**src/rtl/mvp_pkg.sv**
```systemverilog
// Shared definitions for the matrix-vector path: element width, transaction
// size and the loader state encoding, imported by both loader and multiplier.
package mvp_pkg;

  localparam int W_DEF       = 16;
  localparam int N_ELEMS_DEF = 20;
  localparam int MAT_ELEMS   = 16;

  typedef enum logic [1:0] {
    S_IDLE  = 2'd0,
    S_LOAD  = 2'd1,
    S_FULL  = 2'd2,
    S_ERROR = 2'd3
  } state_t;

endpackage

```
**src/rtl/matrix_vector_loader.sv**
```systemverilog
// Collects a 20-word stream (16 matrix elements row-major, then 4 vector
// elements) into registers and presents them to the multiplier as one block.
//
// Handshakes: a word moves on s_* only in a cycle where s_valid && s_ready,
// and the assembled block moves on o_* only where o_valid && o_ready. An
// upstream word offered while s_ready is low must be held by its producer.
module matrix_vector_loader
  import mvp_pkg::*;
#(
  parameter int W       = W_DEF,
  parameter int N_ELEMS = N_ELEMS_DEF
) (
  input  logic         clk,
  input  logic         rst,
  input  logic         s_valid,
  output logic         s_ready,
  input  logic [W-1:0] s_data,
  input  logic         s_last,
  output logic [W-1:0] mat_0_0,
  output logic [W-1:0] mat_0_1,
  output logic [W-1:0] mat_0_2,
  output logic [W-1:0] mat_0_3,
  output logic [W-1:0] mat_1_0,
  output logic [W-1:0] mat_1_1,
  output logic [W-1:0] mat_1_2,
  output logic [W-1:0] mat_1_3,
  output logic [W-1:0] mat_2_0,
  output logic [W-1:0] mat_2_1,
  output logic [W-1:0] mat_2_2,
  output logic [W-1:0] mat_2_3,
  output logic [W-1:0] mat_3_0,
  output logic [W-1:0] mat_3_1,
  output logic [W-1:0] mat_3_2,
  output logic [W-1:0] mat_3_3,
  output logic [W-1:0] vector_0,
  output logic [W-1:0] vector_1,
  output logic [W-1:0] vector_2,
  output logic [W-1:0] vector_3,
  output logic         o_valid,
  input  logic         o_ready,
  output logic         err,
  output state_t       state
);

  localparam logic [4:0] LAST_IDX = 5'(N_ELEMS - 1);

  state_t       state_next;
  logic [4:0]   cnt;
  logic [4:0]   cnt_next;
  logic         store;
  logic [W-1:0] mem [N_ELEMS];

  always_ff @(posedge clk) begin
    if (!rst) begin
      state <= S_IDLE;
      cnt   <= '0;
    end else begin
      state <= state_next;
      cnt   <= cnt_next;
    end
  end

  // A framing violation is detected on the offending word itself, so that
  // word is never written into the element array.
  always_comb begin
    state_next = state;
    cnt_next   = cnt;
    store      = 1'b0;
    s_ready    = 1'b0;
    o_valid    = 1'b0;
    err        = 1'b0;
    case (state)
      S_IDLE, S_LOAD: begin
        s_ready = 1'b1;
        if (s_valid) begin
          if (s_last != (cnt == LAST_IDX)) begin
            state_next = S_ERROR;
          end else begin
            store      = 1'b1;
            cnt_next   = cnt + 5'd1;
            state_next = (cnt == LAST_IDX) ? S_FULL : S_LOAD;
          end
        end
      end
      S_FULL: begin
        o_valid = 1'b1;
        if (o_ready) begin
          state_next = S_IDLE;
          cnt_next   = '0;
        end
      end
      S_ERROR: begin
        err = 1'b1;
      end
      default: begin
        state_next = S_ERROR;
      end
    endcase
  end

  always_ff @(posedge clk) begin
    if (!rst) begin
      for (int i = 0; i < N_ELEMS; i++) mem[i] <= '0;
    end else if (store) begin
      mem[cnt] <= s_data;
    end
  end

  assign mat_0_0  = mem[0];
  assign mat_0_1  = mem[1];
  assign mat_0_2  = mem[2];
  assign mat_0_3  = mem[3];
  assign mat_1_0  = mem[4];
  assign mat_1_1  = mem[5];
  assign mat_1_2  = mem[6];
  assign mat_1_3  = mem[7];
  assign mat_2_0  = mem[8];
  assign mat_2_1  = mem[9];
  assign mat_2_2  = mem[10];
  assign mat_2_3  = mem[11];
  assign mat_3_0  = mem[12];
  assign mat_3_1  = mem[13];
  assign mat_3_2  = mem[14];
  assign mat_3_3  = mem[15];
  assign vector_0 = mem[MAT_ELEMS + 0];
  assign vector_1 = mem[MAT_ELEMS + 1];
  assign vector_2 = mem[MAT_ELEMS + 2];
  assign vector_3 = mem[MAT_ELEMS + 3];

endmodule

```
**config.mk**
```make
export PLATFORM = ihp-sg13g2
export DESIGN_NAME = matrix_vector_loader
export DESIGN_NICKNAME = d
export VERILOG_FILES = /design/src/rtl/mvp_pkg.sv /design/src/rtl/matrix_vector_loader.sv
export SDC_FILE = /design/constraint.sdc
export NUM_CORES = 1
export LEC_CHECK = 0
export ABC_AREA = 1
export BUFFER_PORTS_ARGS = -buffer_cell sg13g2_buf_1
export CORE_ASPECT_RATIO = 0.6
export CORE_MARGIN = 20
export CORE_UTILIZATION = 45
export CTS_CLUSTER_DIAMETER = 100
export DETAILED_ROUTE_END_ITERATION = 6
export GPL_TIMING_DRIVEN = 0
export PLACE_DENSITY = 0.73
export SYNTH_ARGS = -nofsm -noshare
export SYNTH_HDL_FRONTEND = slang
export SYNTH_SLANG_ARGS = --single-unit
```
**constraint.sdc**
```tcl
create_clock -name clk -period 2.6 [get_ports clk]
set_input_delay 0.13 -clock clk [delete_from_list [all_inputs] [get_ports clk]]
set_output_delay 0.13 -clock clk [all_outputs]
set_load 0.1 [all_outputs]
```
**ihp-sg13g2_excerpts/config.mk**
```make
# Excerpt of ihp-sg13g2/config.mk
# The design's config.mk overrides what is set with ?=.
export DONT_USE_CELLS += \
sg13g2_lgcp_1 \
sg13g2_sighold \
sg13g2_slgcp_1 \
sg13g2_dfrbp_2
export IO_PLACER_V ?= Metal2
export IO_PLACER_H ?= Metal3
export CORE_MARGIN ?= 17.5
export PLACE_DENSITY ?= 0.65
export MIN_ROUTING_LAYER    ?= Metal2
export MAX_ROUTING_LAYER    ?= Metal5
```
**ihp-sg13g2_excerpts/tech.lef**
```lef
# Excerpt of ihp-sg13g2/lef/sg13g2_tech.lef
LAYER Metal2
  TYPE ROUTING ;
  DIRECTION VERTICAL ;
  PITCH 0.48 ;
  WIDTH 0.20 ;
END Metal2
LAYER Metal3
  TYPE ROUTING ;
  DIRECTION HORIZONTAL ;
  PITCH 0.42 ;
  WIDTH 0.20 ;
END Metal3
LAYER Metal4
  TYPE ROUTING ;
  DIRECTION VERTICAL ;
  PITCH 0.48 ;
  WIDTH 0.20 ;
END Metal4
LAYER Metal5
  TYPE ROUTING ;
  DIRECTION HORIZONTAL ;
  PITCH 0.42 ;
  WIDTH 0.20 ;
END Metal5
# Excerpt of ihp-sg13g2/lef/sg13g2_stdcell.lef
SITE CoreSite
  CLASS CORE ;
  SIZE 0.48 BY 3.78 ;
END CoreSite
```
**ihp-sg13g2_excerpts/setRC.tcl**
```tcl
# Excerpt of ihp-sg13g2/setRC.tcl
# kohm/um and pF/um, for estimates until the routed wires are extracted.
set_layer_rc -layer Metal2 -resistance 2.53519E-03 -capacitance 1.69121E-04
set_layer_rc -layer Metal3 -resistance 1.54329E-03 -capacitance 1.82832E-04
set_layer_rc -layer Metal4 -resistance 6.31424E-04 -capacitance 1.66454E-04
set_layer_rc -layer Metal5 -resistance 6.84051E-04 -capacitance 8.57431E-05
set_wire_rc -signal -resistance 2.07259E-03 -capacitance 1.73072E-04
set_wire_rc -clock -resistance 2.48603E-03 -capacitance 1.44812E-04
```
**ihp-sg13g2_excerpts/cells.lib**
```liberty
/* Parts of the Liberty data used for synthesis and timing (excerpt, values as in the source).
   Cells: for some kinds of gate, the type with the most instances after synthesis (run 1). It also
   covers part of the worst setup path after layout (run 1). Delay tables are given for some arcs of
   that path, cut to the rows and columns near its slews and loads. Other cells, attributes and
   tables are omitted. */
/* ihp-sg13g2/lib/sg13g2_stdcell_typ_1p20V_25C.lib */
library (sg13g2_stdcell_typ_1p20V_25C) {
  delay_model : table_lookup;
  capacitive_load_unit (1,pf);
  leakage_power_unit : "1pW";
  time_unit : "1ns";
  voltage_unit : "1V";
  input_threshold_pct_fall : 50;
  input_threshold_pct_rise : 50;
  nom_temperature : 25;
  nom_voltage : 1.2;
  output_threshold_pct_fall : 50;
  output_threshold_pct_rise : 50;
  slew_lower_threshold_pct_fall : 20;
  slew_lower_threshold_pct_rise : 20;
  slew_upper_threshold_pct_fall : 80;
  slew_upper_threshold_pct_rise : 80;
  operating_conditions (sg13g2_stdcell_typ_1p20V_25C) {
    process : 1;
    temperature : 25;
    voltage : 1.2;
  }
  lu_table_template (TIMING_DELAY_7x7ds1) {
    variable_1 : input_net_transition;
    variable_2 : total_output_net_capacitance;
  }
  cell (sg13g2_buf_1) {
    area : 7.2576;
    cell_leakage_power : 110.317;
    pin (X) {
      direction : "output";
      function : "A";
      timing () {
        related_pin : "A";
        timing_sense : positive_unate;
        timing_type : combinational;
        cell_rise (TIMING_DELAY_7x7ds1) {
          index_1 ("0.0186, 0.0966");
          index_2 ("0.001, 0.0234, 0.039, 0.0648");
          values ( \
            "0.0497009, 0.115315, 0.158891, 0.230819", \
            "0.0829743, 0.149228, 0.192875, 0.26469" \
          );
        }
      }
    }
    pin (A) {
      direction : "input";
      capacitance : 0.00226339;
    }
  }
  cell (sg13g2_dfrbpq_1) {
    area : 48.9888;
    cell_leakage_power : 510.516;
    pin (Q) {
      direction : "output";
      function : "IQ";
      timing () {
        related_pin : "CLK";
        timing_sense : non_unate;
        timing_type : rising_edge;
        cell_rise (TIMING_DELAY_7x7ds1) {
          index_1 ("0.0186, 0.0966");
          index_2 ("0.001, 0.0234");
          values ( \
            "0.156312, 0.221556", \
            "0.193883, 0.259702" \
          );
        }
      }
    }
    pin (CLK) {
      direction : "input";
      capacitance : 0.00276968;
    }
    pin (D) {
      direction : "input";
      capacitance : 0.00141962;
    }
    pin (RESET_B) {
      direction : "input";
      capacitance : 0.00508666;
    }
    ff (IQ,IQN) {
      clear : "RESET_B'";
      clocked_on : "CLK";
      next_state : "D";
    }
  }
  cell (sg13g2_inv_1) {
    area : 5.4432;
    cell_leakage_power : 63.0032;
    pin (Y) {
      direction : "output";
      function : "!(A)";
    }
    pin (A) {
      direction : "input";
      capacitance : 0.00286745;
    }
  }
  cell (sg13g2_nand2_1) {
    area : 7.2576;
    cell_leakage_power : 81.2456;
    pin (Y) {
      direction : "output";
      function : "!(A*B)";
      timing () {
        related_pin : "B";
        timing_sense : negative_unate;
        timing_type : combinational;
        cell_rise (TIMING_DELAY_7x7ds1) {
          index_1 ("0.0186, 0.0966, 0.174");
          index_2 ("0.001, 0.0234");
          values ( \
            "0.0264791, 0.090237", \
            "0.0522366, 0.133473", \
            "0.0659379, 0.1681" \
          );
        }
      }
    }
    pin (A) {
      direction : "input";
      capacitance : 0.00288593;
    }
    pin (B) {
      direction : "input";
      capacitance : 0.00297812;
    }
  }
  cell (sg13g2_nor3_2) {
    area : 16.3296;
    pin (Y) {
      direction : "output";
      function : "!(A+B+C)";
      timing () {
        related_pin : "C";
        timing_sense : negative_unate;
        timing_type : combinational;
        cell_rise (TIMING_DELAY_7x7ds1) {
          index_1 ("0.0186, 0.0966");
          index_2 ("0.001, 0.0468");
          values ( \
            "0.0462979, 0.253526", \
            "0.0695274, 0.282839" \
          );
        }
      }
    }
    pin (A) {
      direction : "input";
      capacitance : 0.00575969;
    }
    pin (B) {
      direction : "input";
      capacitance : 0.0057518;
    }
    pin (C) {
      direction : "input";
      capacitance : 0.00557185;
    }
  }
  cell (sg13g2_o21ai_1) {
    area : 9.072;
    cell_leakage_power : 126.64;
    pin (Y) {
      direction : "output";
      function : "!((A1+A2)*B1)";
    }
    pin (A1) {
      direction : "input";
      capacitance : 0.00337155;
    }
    pin (A2) {
      direction : "input";
      capacitance : 0.0033406;
    }
    pin (B1) {
      direction : "input";
      capacitance : 0.00320963;
    }
  }
}
```
* Use of the excerpt's cells after synthesis (run 1)
** Cells by type
- nand2_1 :: number 533, area of all instances 3868.3 um2
- dfrbpq_1 :: number 327, area of all instances 16019.3 um2
- buf_1 :: number 56, area of all instances 406.4 um2
- inv_1 :: number 25, area of all instances 136.1 um2
- o21ai_1 :: number 16, area of all instances 145.2 um2
- nor3_2 :: number 1, area of all instances 16.3 um2
- types not in the excerpt (17) :: number 565, area of all instances 6261.5 um2
- all cells :: number 1523, area of all instances 26853.1 um2

* Cell delays on the worst setup path of the routed design (run 1)
With extracted wires. A load is pins plus wire; the timer also models wire resistance, so a delay can differ from the table's value at that load.
** Launch
- Path kind :: reg2reg
- Launch clock arrival :: 0.2765 ns
** Arc by arc
- dfrbpq_1 :: pins CLK to Q, transitions rise to rise, input wire delay 0.0000 ns, input slew 0.0236 ns, fanout 1, load capacitance 0.0095 pF, arc delay 0.1835 ns
- buf_8 :: pins A to X, transitions rise to rise, input wire delay 0.0001 ns, input slew 0.0482 ns, fanout 7, load capacitance 0.0412 pF, arc delay 0.0857 ns
- inv_4 :: pins A to Y, transitions rise to fall, input wire delay 0.0007 ns, input slew 0.0338 ns, fanout 2, load capacitance 0.0104 pF, arc delay 0.0256 ns
- nor3_2 :: pins C to Y, transitions fall to rise, input wire delay 0.0001 ns, input slew 0.0164 ns, fanout 5, load capacitance 0.0248 pF, arc delay 0.1529 ns
- nand3_1 :: pins A to Y, transitions rise to fall, input wire delay 0.0001 ns, input slew 0.1856 ns, fanout 3, load capacitance 0.0154 pF, arc delay 0.1960 ns
- nand2_2 :: pins B to Y, transitions fall to rise, input wire delay 0.0001 ns, input slew 0.1680 ns, fanout 1, load capacitance 0.0099 pF, arc delay 0.0806 ns
- buf_8 :: pins A to X, transitions rise to rise, input wire delay 0.0001 ns, input slew 0.0584 ns, fanout 3, load capacitance 0.0284 pF, arc delay 0.0858 ns
- buf_16 :: pins A to X, transitions rise to rise, input wire delay 0.0006 ns, input slew 0.0286 ns, fanout 3, load capacitance 0.0142 pF, arc delay 0.0634 ns
- buf_1 :: pins A to X, transitions rise to rise, input wire delay 0.0002 ns, input slew 0.0180 ns, fanout 8, load capacitance 0.0288 pF, arc delay 0.1300 ns
- nand4_1 :: pins A to Y, transitions rise to fall, input wire delay 0.0001 ns, input slew 0.1230 ns, fanout 1, load capacitance 0.0134 pF, arc delay 0.1953 ns
- buf_4 :: pins A to X, transitions fall to fall, input wire delay 0.0003 ns, input slew 0.1900 ns, fanout 8, load capacitance 0.0698 pF, arc delay 0.1761 ns
- inv_8 :: pins A to Y, transitions fall to rise, input wire delay 0.0036 ns, input slew 0.0725 ns, fanout 7, load capacitance 0.0499 pF, arc delay 0.0488 ns
- buf_16 :: pins A to X, transitions rise to rise, input wire delay 0.0006 ns, input slew 0.0404 ns, fanout 3, load capacitance 0.0217 pF, arc delay 0.0706 ns
- buf_1 :: pins A to X, transitions rise to rise, input wire delay 0.0003 ns, input slew 0.0203 ns, fanout 8, load capacitance 0.0584 pF, arc delay 0.2129 ns
- nand2_2 :: pins A to Y, transitions rise to fall, input wire delay 0.0013 ns, input slew 0.2418 ns, fanout 1, load capacitance 0.0043 pF, arc delay 0.0792 ns
- nand2_1 :: pins B to Y, transitions fall to rise, input wire delay 0.0000 ns, input slew 0.0770 ns, fanout 1, load capacitance 0.0040 pF, arc delay 0.0561 ns
** At the end point
- Data arrival time :: 2.1270 ns
- Required time :: 2.7563 ns
- Path slack :: 0.6293 ns

==> results of run 1 <==
==> how the worst min path moves through the flow <==
| stage | start | end | slack (ns) | cells after the start |
|---|---|---|---|---|
| 6_report | s_data[15] | mem[12][15] | 0.06 | 3 |
| 5_1_grt | s_data[15] | mem[12][15] | 0.02 | 3 |
| 4_1_cts | s_data[15] | mem[12][15] | 0.01 | 3 |
| 3_5_place_dp | mem[9][5] | mem[9][5] | 0.28 | 2 |
| 3_3_place_gp | mem[19][7] | mem[19][7] | 0.28 | 2 |
| 2_1_floorplan | cnt[2] | cnt[2] | 0.30 | 2 |
==> critical path: stages, from the launching register on <==
cell and delay (ns):
dfrbpq_1 0.18, buf_8 0.09, inv_4 0.03, nor3_2 0.15, nand3_1 0.20, nand2_2 0.08
buf_8 0.09, buf_16 0.06, buf_1 0.13, nand4_1 0.20, buf_4 0.18, inv_8 0.05
buf_16 0.07, buf_1 0.21, nand2_2 0.08, nand2_1 0.06
==> sequential cells by signal, summed over array words and instances (netlist names) <==
signal	count
cnt	5
mem	320
state	2
==> cell usage after synthesis, types with 6 or more instances <==
master,count
a21oi_1,6
buf_16,11
inv_1,25
buf_2,23
buf_8,22
dfrbpq_1,327
buf_1,56
o21ai_1,16
buf_4,21
inv_8,10
nor2_1,14
nand3_1,307
nor3_1,11
nand2_2,103
nand2_1,533
inv_4,10
nand4_1,19
==> layout make-up <==
cell class                      count  area [um^2]
Fill cell                        3041        23300
Sequential cell                   327        16000
Multi-Input combinational cell   1015         8450
Timing Repair Buffer              439         3190
Clock buffer                       57         2590
Tie cell                          327         2370
Buffer                            133         1940
Inverter                           47          441
Clock inverter                      1         5.44
==> logic make-up (layout without fill, tap and decap cells) <==
kind of cell / Yosys count / in the layout
and+or+nand+nor: 992 / 992
DFF: 327 / 327
buffers and inverters: 180 / 677
AOI/OAI and AO/OA: 23 / 23
other: 1 / 327
==> layer usage <==
layer | wire [um] | up-vias
Metal2 | 37000 | 5784
Metal1 | - | 6468
Metal3 | 37900 | 225
Metal4 | 1460 | 2
Metal5 | 25 | -
==> stage by stage <==
stage,instance area [um^2],hold WS [ns],setup WS [ns]
2_1_floorplan,29200,0.303,0.0471
3_3_place_gp,31600,0.277,1.06
3_5_place_dp,32400,0.283,0.566
4_1_cts,35000,0.0145,0.621
5_1_grt,35000,0.0238,0.475
6_report,35000,0.0645,0.629
==> power by group through the flow <==
stage	logic (mW)	registers (mW)	clock network (mW)
after CTS	0.441	6.86	4.78
final	0.454	6.87	4.78
after detailed placement	0.440	6.92	0
after global placement	0.391	6.92	0
after global routing	0.490	6.86	4.95
after floorplan	0.192	7.01	0
==> results_dict.tcl, run 1 <==
set metrics [dict create \
    p_seq_share_pct 56.8 \
    drv_slew 0 \
    cts_setup_buffers 0 \
    finalHoldViolCount 0 \
    dpl.hpwl_um 63300 \
    die_w_um 355 \
    power.internal_mw 10.1 \
    die_h_um 229 \
    syn_avg_cell_area_um2 17.6 \
    stdcell_count 2346 \
    crit_type "flop to flop" \
    synthSimpleGateAreaFrac_pct 30.7 \
    wl_um 76300 \
    p_comb_share_pct 3.8 \
    grt_pass1_vias 13121 \
    ios 346 \
    synth_warnings 1 \
    nNetsFinal 2361 \
    power_leakage_nw 1670 \
    critPathCaptureType "flop" \
    status "complete, no violations" \
    yosysSeqAreaShare_pct 59.7 \
    layout_common_cells "nand2_1 (533), buf_1 (495), dfrbpq_1 (327), tiehi (327), nand3_1 (307)" \
    clock_skew_ns 0.0107 \
    reg2reg_slack_ns 0.63 \
    crit_required_ns 2.76 \
    grt_max_degree 9 \
    grt_pass1_wl_um 109000 \
    hold_class "input port to flop" \
    clkTransAtPathRegs_ns 0.03 \
    p_sw_mw 1.98 \
    finalSetupViolCount 0 \
    r2r_cells 15 \
    synth.largest_area_cell "dfrbpq_1" \
    slew_headroom_pct 79.6 \
    post-route-drc-count 0 \
    clockBufferDepth 3 \
    areaGrowthSynthToFinish_pct 30.3 \
    netlist_instances 1523 \
    dp_cells 2288 \
    swShare_pct 16.4 \
    gr-usage-all-layers_pct 12.1 \
    drv_fanout 0 \
    fmax_ghz 0.507 \
    rr_startpoint "cnt[4]" \
    cts_hold_buf 0 \
    ys_types 23 \
    cap_violations 0 \
    clk-insertion-delay-late_ns 0.28 \
    cts_resized 0 \
    overflow 0 \
    port_buffers 328 \
    gr-max-usage-layer "Metal2" \
    cts_tree "built" \
    htree_levels 3 \
    drtPass1Iterations 5 \
    r2r-end "mem[9][8]" \
    synth.area.top_cells "dfrbpq_1 (60%), nand2_1 (14%), nand3_1 (10%)" \
    ys_seq_elements 327 \
    root_buffer "buf_16" \
    die_area_um2 81500 \
    synth_comb_area_leader "simple AND/OR/NAND/NOR gates" \
    fp.coreArea_um2 58300 \
    fin_crit_sh_pct 75.8 \
    grtUsagemetal2_pct 26.6 \
    synth-compound-area-share_pct 0.791 \
    grt_use_metal3_pct 22.1 \
    utilization_pct 60.0 \
    nWellTaps 0 \
    cp-startpoint "cnt[4]" \
    period_needed_ns 1.97 \
    metal4_usage_pct 0.101 \
    rsz0062_at_grt "false" \
    antenna_found_initial 0 \
    syn-cell-area_um2 26900 \
    layout_commonest_cell "nand2_1" \
    crit_end "mem[9][8]" \
    cts_buffers 50 \
    synth.area.mux_share_pct 0 \
    worst_pin_slew_ns 0.510 \
    total_power_mw 12.1 \
    arrival_ns 2.13 \
    vias_per_cell 5.32 \
    cts_sinks 327 \
    yosys.area.top_type_share_pct 59.7 \
    globalplace.congestion 0.578 \
    dominantRegCellSynth "dfrbpq_1" \
    synth_xor_area_share_pct 0 \
    cp-start-kind "flop" \
    power_density_nw_per_um2 346 \
    drtIter0Drc 684 \
    start_util_pct 46.0 \
    path_max_fanout 8 \
    clock_power_share_pct 39.5 \
    drive_gt1_share_pct 11.1 \
    ant_nets 0 \
    finalSetupTns_ns 0 \
    rows 49 \
    avgRoutedWirePerCell_um 32.5 \
    diodes 0 \
    peakVddDrop_v 0.0137 \
    vias 12479 \
]
Note: power is estimated with default switching activity, not from simulation.
==> inputs of run 2 (changes only) <==
--- a/config.mk
+++ b/config.mk
@@ -5,7 +5,7 @@
 export SDC_FILE = /design/constraint.sdc
 export NUM_CORES = 1
 export LEC_CHECK = 0
-export ABC_AREA = 1
+export ABC_AREA = 0
 export BUFFER_PORTS_ARGS = -buffer_cell sg13g2_buf_1
 export CORE_ASPECT_RATIO = 0.6
 export CORE_MARGIN = 20
@@ -13,7 +13,7 @@
 export CTS_CLUSTER_DIAMETER = 100
 export DETAILED_ROUTE_END_ITERATION = 6
 export GPL_TIMING_DRIVEN = 0
-export PLACE_DENSITY = 0.73
+export PLACE_DENSITY = 0.74
 export SYNTH_ARGS = -nofsm -noshare
 export SYNTH_HDL_FRONTEND = slang
 export SYNTH_SLANG_ARGS = --single-unit
==> constraint.sdc (replaced) <==
create_clock -name clk -period 2 [get_ports clk]
set_input_delay 0.1 -clock clk [delete_from_list [all_inputs] [get_ports clk]]
set_output_delay 0.1 -clock clk [all_outputs]
set_load 0.1 [all_outputs]
==> run 2 against run 1 <==
Net effect: cell count down 0.13%; sequential cell count unchanged; die area down 3.0%; maximum frequency up 13%; register-to-register slack worse by 0.37 ns; global-route usage up 0.63 points; synthesized cell count down 1.1%; wire length up 2.5%; cell area down 2.4%; first-iteration DRC count up 9.1%; non-clock buffer count up 26; setup slack worse by 0.37 ns; largest cell class unchanged; largest power group unchanged.
==> results_dict.tcl, run 2 <==
set metrics [dict create \
    ant_nets 0 \
    ys_types 29 \
    wl_um 78200 \
    globalplace.congestion 0.587 \
    fin_crit_sh_pct 87.1 \
    finalHoldViolCount 0 \
    fmax_ghz 0.574 \
    syn-cell-area_um2 25900 \
    cts_buffers 50 \
    cap_violations 0 \
    rr_startpoint "state[1]" \
    clk-insertion-delay-late_ns 0.28 \
    antenna_found_initial 0 \
    synth.most_common_cell "nand2_1" \
    grt_pass1_vias 13267 \
    grt_pass1_wl_um 111000 \
    cts_tree "built" \
    ios 346 \
    syn_avg_cell_area_um2 17.2 \
    r2r_cells 8 \
    die_area_um2 79000 \
    grt_max_degree 9 \
    ys_seq_elements 327 \
    gr-usage-all-layers_pct 12.7 \
    drtPass1Iterations 4 \
    port_buffers 326 \
    nWellTaps 0 \
    cts_setup_buffers 0 \
    overflow 0 \
    finalSetupViolCount 0 \
    status "complete, no violations" \
    diodes 0 \
    largest_reg_flops 320 \
    hp-start "o_ready" \
    synth.largest_area_cell "dfrbpq_1" \
    power_leakage_nw 1550 \
    die_h_um 226 \
    root_buffer "buf_16" \
    synth_warnings 1 \
    rows 48 \
    rsz0062_at_grt "false" \
    dominantRegCellSynth "dfrbpq_1" \
    drv_fanout 0 \
    layout_commonest_cell "nand2_1" \
    worst_pin_slew_ns 0.506 \
    drive_gt1_share_pct 7.81 \
    arrival_ns 1.88 \
    nNetsFinal 2358 \
    yosys.area.top_type_share_pct 61.8 \
    clock_skew_ns 0.00718 \
    vias 12796 \
    hold-path-endpoint "state[1]" \
    start_util_pct 46.2 \
    largest_register "mem" \
    vias_per_cell 5.46 \
    hold_class "input port to flop" \
    fp.coreArea_um2 56100 \
    slew_headroom_pct 79.8 \
    drtIter0Drc 746 \
    crit_required_ns 2.14 \
    netlist_instances 1506 \
    top_regs "mem (320), cnt (5), state (2)" \
    avgRoutedWirePerCell_um 33.4 \
    areaGrowthSynthToFinish_pct 31.8 \
    dpl.hpwl_um 64000 \
    power_density_nw_per_um2 459 \
    clockBufferDepth 3 \
    reg2reg_slack_ns 0.26 \
    cp-start-kind "flop" \
    path_max_fanout 8 \
    yosysSeqAreaShare_pct 61.8 \
    cts_sinks 327 \
    yosys-top-cells-count "nand2_1 (540), o21ai_1 (329), dfrbpq_1 (327)" \
    post-route-drc-count 0 \
    peakVddDrop_v 0.0161 \
    synth.area.top_cells "dfrbpq_1 (62%), nand2_1 (15%), o21ai_1 (12%)" \
    period_needed_ns 1.74 \
    layout_common_cells "nand2_1 (540), buf_1 (520), o21ai_1 (329)" \
    cts_hold_buf 0 \
    placed_cell_area_um2 31600 \
    critPathCaptureType "flop" \
    finalSetupTns_ns 0 \
    cts_resized 0 \
    finalInstanceArea_um2 34100 \
    clkTransAtPathRegs_ns 0.03 \
    crit_type "flop to flop" \
    r2r-end "mem[9][3]" \
    die_w_um 350 \
    htree_levels 3 \
    drv_slew 0 \
    whs_path_depth 2 \
]
## run 2: how the worst max path moves through the flow
stage          startpoint  slack, ns          end
2_1_floorplan    state[1]       0.20       cnt[4]
3_3_place_gp          rst       0.55  mem[12][10]
3_5_place_dp          rst       0.10  mem[12][14]
4_1_cts            cnt[3]       0.26   mem[16][4]
5_1_grt            cnt[3]       0.14   mem[16][4]
6_report         state[1]       0.26    mem[9][3]
## run 2: kinds of logic after synthesis
| logic type | after synthesis | share of synthesized area [%] |
|---|---|---|
| simple gates | 659 | 19.9 |
| compound gates | 336 | 11.8 |
| flops | 327 | 61.8 |
| buf+inv | 183 | 6.40 |
| other cells | 1 | 0.0280 |
## run 2: layer usage
layer	vias to the layer above	global-route usage, %	wire length [um]
Metal1	6464	-	-
Metal2	6008	27.3	36100
Metal3	314	23.7	39800
Metal4	10	0.189	2110
Metal5	-	0	146
## run 2: where the power goes
group          internal (mW)  switching [mW]  total, mW
Sequential              8.90         0.00894       8.90
Clock                   4.14            2.06       6.21
Combinational         0.0824           0.471      0.554
## run 2: critical path: stages, from the launching register on
cell      delay [ns]
dfrbpq_1        0.19
buf_8           0.09
nor2b_1         0.12
nand4_1         0.35
nor2_2          0.33
buf_8           0.15
buf_1           0.19
nand2_1         0.10
o21ai_1         0.08
## run 2: area by class of cell
class | count | area, um^2
fillers | 2966 | 21900
flip-flops and latches | 327 | 16000
multi-input cells | 995 | 8220
repair buffers | 453 | 3290
clock buffers | 57 | 2590
tie cells | 327 | 2370
plain buffers | 145 | 1450
inverters | 38 | 207
clock inverters | 1 | 5.44
## run 2: through the flow
step           total power [mW]  setup slack (ns)  std cells  hold slack (ns)  utilization (%)
6_report                   15.7             0.258       2343           0.0439             60.9
5_1_grt                    16.0             0.140       2343           0.0283             60.9
4_1_cts                    15.6             0.264       2343          0.00762             60.9
3_5_place_dp               9.51             0.104       2285            0.289             56.3
3_3_place_gp               9.45             0.545       2158            0.282             54.6
2_1_floorplan              9.29             0.203       1832            0.183                -
==> inputs of run 3 (changes only) <==
--- a/config.mk
+++ b/config.mk
@@ -13,7 +13,7 @@
 export CTS_CLUSTER_DIAMETER = 100
 export DETAILED_ROUTE_END_ITERATION = 6
 export GPL_TIMING_DRIVEN = 0
-export PLACE_DENSITY = 0.74
+export PLACE_DENSITY = 0.75
 export SYNTH_ARGS = -nofsm -noshare
 export SYNTH_HDL_FRONTEND = slang
 export SYNTH_SLANG_ARGS = --single-unit
==> run 3 against run 2 <==
Net effect: die area unchanged; maximum frequency shrank 0.29%; critical path depth increased by 2; clock-buffer cell count is the same; sequential share of layout area stayed put; register-to-register slack is essentially flat; sequential cell count unchanged; critical endpoint is now mem[4][5]; clock skew increased by 0.00061 ns; first-iteration DRC count decreased by 13%; power is 0.12% higher; combinational power is essentially flat.
==> results_dict.tcl, run 3 (synthesis results as in run 2) <==
set metrics [dict create \
    status "complete, no violations" \
    htree_levels 3 \
    path_cells "buf_8 > nand3b_1 > buf_4 > or3_1 > buf_4 > nor3_2 > buf_8 > buf_1 > nand2_2 > o21ai_1" \
    cts_buffers 50 \
    fin_hold_ws_ns 0.0460 \
    ios 346 \
    regArea_um2 16000 \
    antenna_found_initial 0 \
    slew_headroom_pct 79.0 \
    areaGrowthSynthToFinish_pct 31.8 \
    path_max_fanout 8 \
    vias_per_cell 5.45 \
    power_leakage_nw 1560 \
    die_w_um 350 \
    port_buffers 326 \
    vias 12770 \
    clockBufferDepth 3 \
    slowest_stage "nor3_2" \
    clk-insertion-delay-late_ns 0.28 \
    drtPass1Iterations 4 \
    top_regs "mem (320), cnt (5), state (2)" \
    total_power_mw 15.7 \
    fmax_ghz 0.572 \
    critPathCaptureType "flop" \
    drtIter0Drc 648 \
    rows 48 \
    cp_slowest_stage_delay_ns 0.29 \
    finalHoldViolCount 0 \
    drv_slew 0 \
    clock_skew_ns 0.00779 \
    peakVddDrop_v 0.0101 \
    fin_crit_sh_pct 87.4 \
    crit_type "flop to flop" \
    cts_resized 0 \
    root_buffer "buf_16" \
    die_area_um2 79000 \
    wl_um 78700 \
    period_needed_ns 1.75 \
    arrival_ns 1.88 \
    hold_class "input port to flop" \
    cts_tree "built" \
    globalplace.congestion 0.588 \
    crit_required_ns 2.14 \
    die_h_um 226 \
    layout_setup_ws_ns 0.252 \
    layout_common_cells "nand2_1 (540), buf_1 (520), o21ai_1 (329)" \
    utilization_pct 60.9 \
    largest_reg_flops 320 \
    multi_input_area_um2 8220 \
    fp.coreArea_um2 56100 \
    pre_cts_slack_ns 0.0561 \
    finalSetupViolCount 0 \
    cp-start-kind "flop" \
    grt_pass1_vias 13289 \
    largest_register "mem" \
    avgRoutedWirePerCell_um 33.6 \
    critPathTopFamily "buffers and inverters" \
    diodes 0 \
    dpl.hpwl_um 64200 \
    cts_sinks 327 \
    worst_pin_slew_ns 0.526 \
    cap_violations 0 \
    nNetsFinal 2358 \
    path_buf_inv 5 \
    fill_cells 2949 \
    layout_commonest_cell "nand2_1" \
    power_density_nw_per_um2 459 \
    drive_gt1_share_pct 7.81 \
    post-route-drc-count 0 \
    ant_nets 0 \
    start_util_pct 46.2 \
    reg2reg_slack_ns 0.25 \
    finalSetupTns_ns 0 \
    grt_pass1_wl_um 113000 \
    drv_fanout 0 \
    nWellTaps 0 \
    cts_hold_buf 0 \
    gr-usage-all-layers_pct 12.8 \
    overflow 0 \
    grt_max_degree 9 \
    rsz0062_at_grt "false" \
    clkTransAtPathRegs_ns 0.03 \
    cts_setup_buffers 0 \
]
## run 3: cell counts in the layout (fill, tap and decap cells not counted)
No cell type changed its count.
## run 3: report_power, final
group          total, mW  internal, mW  switching [mW]
Clock               6.23          4.14            2.08
Sequential          8.90          8.90         0.00880
Combinational      0.552        0.0824           0.469
Total               15.7          13.1            2.56
## run 3: tightest hold or removal path, cell delays in order
cell and delay (ns):
buf_1 0.10, nand2_1 0.05, o21ai_1 0.04
## run 3: area by class of cell
| type | instances | share of cell area [%] |
|---|---|---|
| Sequential cell | 327 | 46.9 |
| Multi-Input combinational cell | 995 | 24.1 |
| Timing Repair Buffer | 453 | 9.63 |
| Clock buffer | 57 | 7.57 |
| Tie cell | 327 | 6.95 |
| Buffer | 145 | 4.25 |
| Inverter | 38 | 0.606 |
| Clock inverter | 1 | 0.0159 |
## run 3: stage by stage
step	instance area [um^2]	instances
2_1_floorplan	28300	1832
3_3_place_gp	30600	2158
3_5_place_dp	31600	2285
4_1_cts	34100	2343
5_1_grt	34100	2343
6_report	34100	2343
## run 3: layer usage
layer	vias up	GRT usage [%]	routed length (um)
Metal5	-	0.0862	168
Metal4	11	0.178	2020
Metal3	310	23.7	40000
Metal2	5978	27.7	36500
Metal1	6471	-	-
## run 3: worst paths after layout
check,start,depth (start not counted),endpoint
worst max register to register,state[1],10,mem[4][5]
worst min-delay path,s_data[15],3,mem[1][15]
worst min register to register,mem[2][4],2,mem[2][4]
worst max-delay path,state[1],10,mem[4][5]
